### config.mk
export PLATFORM = asap7
export DESIGN_NAME = dac_axis_buffer
export DESIGN_NICKNAME = d
export VERILOG_FILES = /design/src/rtl/dac_axis_buffer_pkg.sv /design/src/rtl/dac_axis_buffer_fifo.sv /design/src/rtl/dac_axis_buffer.sv
export SDC_FILE = /design/constraint.sdc
export NUM_CORES = 2
export LEC_CHECK = 0
export ABC_CLOCK_PERIOD_IN_PS = 940
export BUFFER_PORTS_ARGS = -buffer_cell BUFx2_ASAP7_75t_R
export CAP_MARGIN = 20
export CORE_MARGIN = 1.2
export CORE_UTILIZATION = 50
export CORNER = TC
export DETAILED_ROUTE_END_ITERATION = 10
export MAX_ROUTING_LAYER = M5
export PLACE_DENSITY = 0.72
export SLEW_MARGIN = 15
export SYNTH_ARGS = -nofsm -noshare
export SYNTH_HDL_FRONTEND = slang
export SYNTH_SLANG_ARGS = --single-unit
### constraint.sdc
# times in ps, capacitances in fF
create_clock -name clk -period 940 [get_ports clk]
set_clock_uncertainty 5 [all_clocks]
set_input_delay 94 -clock clk [delete_from_list [all_inputs] [get_ports clk]]
set_output_delay 94 -clock clk [all_outputs]
set_load 5 [all_outputs]
### src/rtl/dac_axis_buffer_pkg.sv
// rtl/dac_axis_buffer_pkg.sv - shared DAC buffer types, counter width and helpers
package dac_axis_buffer_pkg;

    typedef enum logic [1:0] {
        IDLE  = 2'd0,
        PRIME = 2'd1,
        RUN   = 2'd2
    } dac_state_t;

    localparam int COUNT_WIDTH = 16;

    // Error counters stick at all-ones rather than wrapping back to zero.
    function automatic logic [COUNT_WIDTH-1:0] sat_inc(input logic [COUNT_WIDTH-1:0] v);
        return (&v) ? v : v + COUNT_WIDTH'(1);
    endfunction

endpackage

### src/rtl/dac_axis_buffer_fifo.sv
// rtl/dac_axis_buffer_fifo.sv - circular sample store with wrap-bit pointers and level
module dac_sample_fifo #(
    parameter int WIDTH = 256,
    parameter int DEPTH = 8
) (
    input  logic                       clk,
    input  logic                       reset,
    input  logic                       flush,
    input  logic                       push,
    input  logic                       pop,
    input  logic [WIDTH-1:0]           wr_data,
    output logic [WIDTH-1:0]           next_head,
    output logic [$clog2(DEPTH):0]     level,
    output logic                       full,
    output logic                       empty
);
    localparam int AW = $clog2(DEPTH);

    logic [WIDTH-1:0] mem [DEPTH];
    logic [AW:0]      wr_ptr;
    logic [AW:0]      rd_ptr;
    logic [AW:0]      rd_ptr_next;

    assign full        = (wr_ptr[AW] != rd_ptr[AW]) && (wr_ptr[AW-1:0] == rd_ptr[AW-1:0]);
    assign empty       = (wr_ptr == rd_ptr);
    assign rd_ptr_next = rd_ptr + {{AW{1'b0}}, pop};

    // Head after this cycle's pop; when that leaves the store empty the incoming word is the head.
    assign next_head = (level == {{AW{1'b0}}, pop}) ? wr_data : mem[rd_ptr_next[AW-1:0]];

    always_ff @(posedge clk) begin
        if (push) begin
            mem[wr_ptr[AW-1:0]] <= wr_data;
        end
    end

    always_ff @(posedge clk or posedge reset) begin
        if (reset) begin
            wr_ptr <= '0;
            rd_ptr <= '0;
            level  <= '0;
        end else if (flush) begin
            wr_ptr <= '0;
            rd_ptr <= '0;
            level  <= '0;
        end else begin
            wr_ptr <= wr_ptr + {{AW{1'b0}}, push};
            rd_ptr <= rd_ptr_next;
            case ({push, pop})
                2'b10:   level <= level + 1'b1;
                2'b01:   level <= level - 1'b1;
                default: level <= level;
            endcase
        end
    end

endmodule

### src/rtl/dac_axis_buffer.sv
// rtl/dac_axis_buffer.sv - priming elastic buffer between DDS source and RFDC DAC stream
module dac_axis_buffer
    import dac_axis_buffer_pkg::*;
#(
    parameter int AXIS_DATA_WIDTH = 256,
    parameter int DEPTH           = 8,
    parameter int PRIME_LEVEL     = 4
) (
    input  logic                         clk,
    input  logic                         reset,
    input  logic                         flush,
    input  logic                         clear_error,
    input  logic [AXIS_DATA_WIDTH-1:0]   s_axis_tdata,
    input  logic                         s_axis_tvalid,
    output logic [AXIS_DATA_WIDTH-1:0]   m00_axis_tdata,
    output logic                         m00_axis_tvalid,
    input  logic                         m00_axis_tready,
    output logic [$clog2(DEPTH):0]       level,
    output logic                         overflow_error,
    output logic                         underflow_error,
    output logic [COUNT_WIDTH-1:0]       overflow_count,
    output logic [COUNT_WIDTH-1:0]       underflow_count
);
    localparam int LW = $clog2(DEPTH) + 1;

    dac_state_t                 state, state_next;
    logic                       full, empty, push, pop;
    logic                       overflow_event, underflow_event;
    logic [AXIS_DATA_WIDTH-1:0] next_head;
    logic [LW-1:0]              next_level;

    // The source cannot stall, so a full buffer without a pop drops the sample.
    assign pop             = m00_axis_tvalid && m00_axis_tready;
    assign push            = s_axis_tvalid && (!full || pop) && !flush;
    assign overflow_event  = s_axis_tvalid && full && !pop && !flush;
    assign underflow_event = (state == RUN) && m00_axis_tready && empty;
    assign next_level      = level + LW'(push) - LW'(pop);

    dac_sample_fifo #(
        .WIDTH (AXIS_DATA_WIDTH),
        .DEPTH (DEPTH)
    ) u_fifo (
        .clk       (clk),
        .reset     (reset),
        .flush     (flush),
        .push      (push),
        .pop       (pop),
        .wr_data   (s_axis_tdata),
        .next_head (next_head),
        .level     (level),
        .full      (full),
        .empty     (empty)
    );

    always_ff @(posedge clk or posedge reset) begin
        if (reset) begin
            state <= IDLE;
        end else begin
            state <= state_next;
        end
    end

    always_comb begin
        state_next = state;
        if (flush) begin
            state_next = IDLE;
        end else begin
            case (state)
                IDLE:    if (push) state_next = PRIME;
                PRIME:   if (level >= LW'(PRIME_LEVEL)) state_next = RUN;
                RUN:     if (underflow_event) state_next = PRIME;
                default: state_next = IDLE;
            endcase
        end
    end

    // Output register mirrors the buffer head; only shown while running.
    always_ff @(posedge clk or posedge reset) begin
        if (reset) begin
            m00_axis_tvalid <= 1'b0;
            m00_axis_tdata  <= '0;
        end else if ((state_next == RUN) && (next_level != '0)) begin
            m00_axis_tvalid <= 1'b1;
            m00_axis_tdata  <= next_head;
        end else begin
            m00_axis_tvalid <= 1'b0;
        end
    end

    always_ff @(posedge clk or posedge reset) begin
        if (reset) begin
            overflow_error  <= 1'b0;
            underflow_error <= 1'b0;
            overflow_count  <= '0;
            underflow_count <= '0;
        end else begin
            if (overflow_event) begin
                overflow_error <= 1'b1;
                overflow_count <= clear_error ? COUNT_WIDTH'(1) : sat_inc(overflow_count);
            end else if (clear_error) begin
                overflow_error <= 1'b0;
                overflow_count <= '0;
            end
            if (underflow_event) begin
                underflow_error <= 1'b1;
                underflow_count <= clear_error ? COUNT_WIDTH'(1) : sat_inc(underflow_count);
            end else if (clear_error) begin
                underflow_error <= 1'b0;
                underflow_count <= '0;
            end
        end
    end

endmodule

### Word-level counts from Yosys, hierarchy flattened

Memory sizes are Yosys's and may differ from the RTL's.
Cells that the tools add are included.

* input port bits: 262
* memories: 1
* bits in registers: 305
* output and inout port bits: 295
* logic and storage cells: 77
* memory bits (writable): 2048
* latch bits: 0
* memory bits (read-only): 0

Memory list
* u_fifo.mem: depth 8, bits a word 256, rd ports 1, clocked after memory_dff 0, wr ports 1, line dac_axis_buffer_fifo.sv:19 `logic [WIDTH-1:0] mem [DEPTH];`

* mux-type cells: 23
* shift operators: 0
* magnitude comparators: 1
* divide/modulo/power cells: 0
* add/sub/neg operators: 8
* bitwise gates (word level): 0
* multipliers: 0
* equality and inequality tests: 11
* reduce and logical (&&, ||, !) cells: 23

Operators by type and width (number)
* $mux W256: 1
* $mux W16: 7
* $add A16 B1 Y16 const B: 2
* $reduce_and A16 Y1: 2
* $add A4 B1 Y4: 3
* $mux W4: 3
* $logic_and A1 B1 Y1: 10
* $mux W2: 4
* $pmux W4 S2: 1
* $eq A2 B2 Y1 const B: 3
* $mux W1: 6
* $pmux W2 S3: 1
* $add A4 B1 Y4 const B: 1
* $eq A2 B1 Y1 const B: 2
* $eq A4 B1 Y1: 1
* $eq A4 B4 Y1: 1
* $ge A4 B3 Y1 const B: 1
* $ne A2 B2 Y1 const B: 2
* $reduce_and A2 Y1: 2
* $reduce_bool A2 Y1: 2
* $reduce_bool A4 Y1: 1
* $sub A4 B1 Y4: 1
* $sub A4 B1 Y4 const B: 1
* $eq A3 B3 Y1: 1
* 5 further kinds: 7

### Longest topological paths before layout

* depth after elaboration: 12
* mapped depth: 11
* mapped depth without buffers: 8

### Hierarchy

A second synthesis with hierarchy kept.

* cell total of the unflattened synthesis: 12082
* area, all modules: 1598.551 µm²

Modules (own cells, without submodules)
* dac_sample_fifo: sequential area each 601.746 µm², area each 1400.613 µm², cells each 10754, instances 1
* dac_axis_buffer: sequential area each 111.070 µm², area each 197.938 µm², cells each 1328, instances 1

### Least setup slack after synthesis

OpenSTA, ideal clock, no wires.

* path kind: in2reg
* from: input port flush
* to: register m00_axis_tdata[134]
* stages on the path: 10
* library setup time: 19.0 ps
* data arrival time: 355.3 ps
* slack: 560.8 ps
* required time: 916.0 ps
* buffers on the path: 3
* cell sequence: BUFx3 -> INVx1 -> NAND2x1 -> AO32x1 -> OR3x1 -> NAND3x2 -> BUFx3 -> BUFx3 -> AO21x1 -> OA31x2

* cells in the longest elaborated chain, start to end: 7
* elaborated cells between the ends (all ways): 10
* those cells by class: add/sub (2); eq/ne (1); mux (3); reduce/logical (4)

Ends and longest elaborated chain
* from (decl): line dac_axis_buffer.sv:11 `input logic flush,`
* branches (longest 6 deep; another with $add A4 B1 Y4)
* $logic_and A1 B1 Y1 (*): line dac_axis_buffer.sv:82 `end else if ((state_next == RUN) && (next_level != '0)) begin`
* to (signal assigned): line dac_axis_buffer.sv:84 `m00_axis_tdata <= next_head;`
* to (decl): line dac_axis_buffer.sv:15 `output logic [AXIS_DATA_WIDTH-1:0] m00_axis_tdata,`

Mark *: on every way between the ends.
A chain may end at the register's enable or synchronous reset.

### Final worst setup path

* from: register u_fifo.wr_ptr[0]
* to: memory u_fifo.mem[3][23]

* cells in the longest elaborated chain, start to end: 8

Ends and longest elaborated chain
* from (decl): line dac_axis_buffer_fifo.sv:20 `logic [AW:0] wr_ptr;`
* from (signal assigned): line dac_axis_buffer_fifo.sv:47 `wr_ptr <= wr_ptr + {{AW{1'b0}}, push};`
* $eq A3 B3 Y1: line dac_axis_buffer_fifo.sv:24 `assign full = (wr_ptr[AW] != rd_ptr[AW]) && (wr_ptr[AW-1:0] == rd_ptr[AW-1:0]);`
* $logic_and A1 B1 Y1: line dac_axis_buffer_fifo.sv:24
* $logic_not A1 Y1: line dac_axis_buffer.sv:34 `assign push = s_axis_tvalid && (!full || pop) && !flush;`
* $logic_or A1 B1 Y1: line dac_axis_buffer.sv:34
* $logic_and A1 B1 Y1 (2 in a row): line dac_axis_buffer.sv:34
* $mux W1: line dac_axis_buffer_fifo.sv:32 `if (push) begin`
* $mux W1 (not written as such): line dac_axis_buffer_fifo.sv:33 `mem[wr_ptr[AW-1:0]] <= wr_data;`
* to (decl): line dac_axis_buffer_fifo.sv:19

Parallel ways exist; a longest one is shown, timed or not.

==> impl_metrics.ini <==
[global_route]
gr-total-overflow = 0
global_route_usage_sum = 0.174
first_global_vias = 104000
grt_start_max_net_pins = 145
grt_first_pass_wirelength_um = 60400

[clock_network]
number_of_cts_inserted_buffers = 135
worst_setup_hold_path_clk_slew_ps = 20
clock_path_buffers = 4
cts_tree = built
insertion_delay_ps = 124
htreeDepth = 4
cts_resized = 0
cts.sink_count = 2353
clock-root-buffer = BUFx16f_ASAP7_75t_R

[detailed_routing]
drt_first_iter_violations = 3224
drt-vias-per-instance = 8.28
highest_layer = M5
drt_wl_total_um = 41200
m3_length_um = 19900
wirelength_m2_um = 14600
detail_route.drc_violations = 0
final_antenna_net_count = 0
drt_pass1_iterations = 5
post_drt_wl_per_cell_um = 2.95
vias = 116000
m4_length_um = 5440

[critical_path]
crit_path_start_kind = register
crit_path_frequent_cell = BUFx24_ASAP7_75t_R
worstReg2RegStart = u_fifo.wr_ptr[0]
critical-path-max-stage-delay_ps = 92
crit_arrival_ps = 743
crit_path_end_kind = register
critPathLaunch = u_fifo.wr_ptr[0]
timing.critical_path.cells = XNOR2x1 -> AND4x2 -> AO21x2 -> NOR2x2 -> AND3x1 -> BUFx10 -> BUFx24 -> BUFx24 -> AO21x1
path_class = reg2reg
critical_path.max_fanout = 60
crit_slowest_cell = DFFASRHQNx1_ASAP7_75t_R
worst-r2r-setup-slack_ps = 304
crit_required_ps = 1046

[floorplanning]
floorplan.initialDensity = 0.503
die_width_um = 59.7
io-pin-count = 557
fp.coreArea_um2 = 3260
die_area_um2 = 3560
die_extent_in_y_um = 59.7
rows = 211

[pwr]
p_leak_uw = 1.59
fin_total_pwr_uw = 8000
ir_worst_vdd_uv = 1970
p_per_area_nw_per_um2 = 4570

[yosys]
ys.flop_type = DFFHQNx1_ASAP7_75t_R
synth_area_um2 = 1640
synthTopCellsByCount = AO21x1_ASAP7_75t_R, DFFHQNx1_ASAP7_75t_R, NOR2x1_ASAP7_75t_R
netlist-cell-type-count = 40
synth.largest_area_cell = DFFHQNx1_ASAP7_75t_R
async_reset_ff_frac = 0.130
synth-warning-count = 1
ys_top_cells_by_area = DFFHQNx1_ASAP7_75t_R, AO21x1_ASAP7_75t_R, NOR2x1_ASAP7_75t_R
synthMostInstantiatedCell = AO21x1_ASAP7_75t_R
ys_ff_latch = 2353
syn_inst = 12900
synth_top_cell_area_share = 0.364
postSynthAreaPerCell_um2 = 0.127
synth.yosys.seq_area_share = 0.435

[flow_run]
max-cap-violations = 0

[timing]
grt_setup_unrepaired = no
finalHoldViolCount = 0
setup_viol = 0
hold-worst-slack_ps = 22.4
worst_slew_margin_rel = 0.134
final.period_utilization = 0.677
finalWorstPathRequiredPeriod_ps = 636
worst_pin_slew_ps = 277
fmaxAchievable_ghz = 1.57
fin_tns_setup_ps = 0
finalMaxSlewViolations = 0

[min_path]
worst_hold_startpoint = s_axis_tdata[252]
holdCritPathClass = in2reg

[place]
dpl.cell_count = 13200
detailedPlacementHpwl_um = 23100
finalWeightedCongestion = 0.622
port_buffers = 556

[cells_and_area]
final_net_count = 13500
antenna-diode-count = 0
drive_above_1_share = 0.271
areaGrowthSynthToFinish_pct = 6.72
finalNonFillerCells = 14000

[run_status]
status = finished clean
timing repair:
item	4_1_cts	5_1_grt
endpoints found under the hold margin	2112	0
hold buffers	518	0
setup buffers	0	0
cell usage in the layout (no fill, tap or decap), drive strengths merged, types with 279 or more instances in the layout:
cell type,count
AND2,279
AO21,2569
BUF,1460
DFFASRHQN,305
DFFHQN,2048
INV,1358
NAND2,1040
NOR2,1806
OA211,1284
TIEHI,305
area by class of cell:
class	count	area [um2]
Clock buffer	207	70.6
Fill cell	15400	1510
Clock inverter	30	3.89
Inverter	1332	58.4
Tap cell	635	18.5
Sequential cell	2353	713
Tie cell	305	13.3
Multi-Input combinational cell	7879	768
Timing Repair Buffer	1253	104
state kept, by name, summed over array words and instances, names as in the netlist:
signal / cells
u_fifo.rd_ptr: 4
overflow_error: 1
m00_axis_tvalid: 1
underflow_error: 1
u_fifo.mem: 2048
underflow_count: 16
overflow_count: 16
m00_axis_tdata: 256
u_fifo.level: 4
state: 2
u_fifo.wr_ptr: 4
worst max-delay path: cells and delay by family, from the launching register on:
family                    cells  cell delay [ps]
buffers and inverters         3              150
and+or+nand+nor               3              143
DFF                           1               92
AOI/OAI and AO/OA             2               82
xor gates and xnor gates      1               40
per-stage QoR:
step	util	worst slack (ps)	cell area [um2]
6_report	0.537	304	1750
5_1_grt	0.537	286	1750
4_1_cts	0.536	336	1750
3_5_place_dp	0.501	312	1630
3_3_place_gp	0.501	216	1630
2_1_floorplan	-	427	1650
per-layer routing:
layer / GRT usage / up-vias
M1: - / 42800
M2: 0.316 / 63800
M3: 0.278 / 8436
M4: 0.0320 / 856
M5: 0.0243 / 0
M6: - / 0
M7: - / -
worst paths after layout:
| check | endpoint | depth (start not counted) |
|---|---|---|
| setup / recovery | u_fifo.mem[3][23] | 9 |
| hold / removal | u_fifo.mem[4][252] | 3 |
| setup reg to reg | u_fifo.mem[3][23] | 9 |
| min in group asynchronous | m00_axis_tdata[102] | 4 |
| max in group asynchronous | m00_axis_tdata[236] | 5 |
| hold reg to reg | underflow_error | 1 |
report_power, final:
part | switching [uW] | total, uW | internal, uW
combinational | 644 | 1420 | 775
clock | 1090 | 2780 | 1690
sequential | 298 | 3800 | 3500
logic make-up after synthesis:
family	count (synthesis)	share of synthesized area
xor gates and xnor gates	26	0.00256
adders and majority gates	1	0.000124
DFF	2353	0.435
other	1	0.0000267
buffers and inverters	2646	0.0969
and+or+nand+nor	3458	0.185
AOI/OAI and AO/OA	4394	0.281
(Power assumes the default switching activity.)
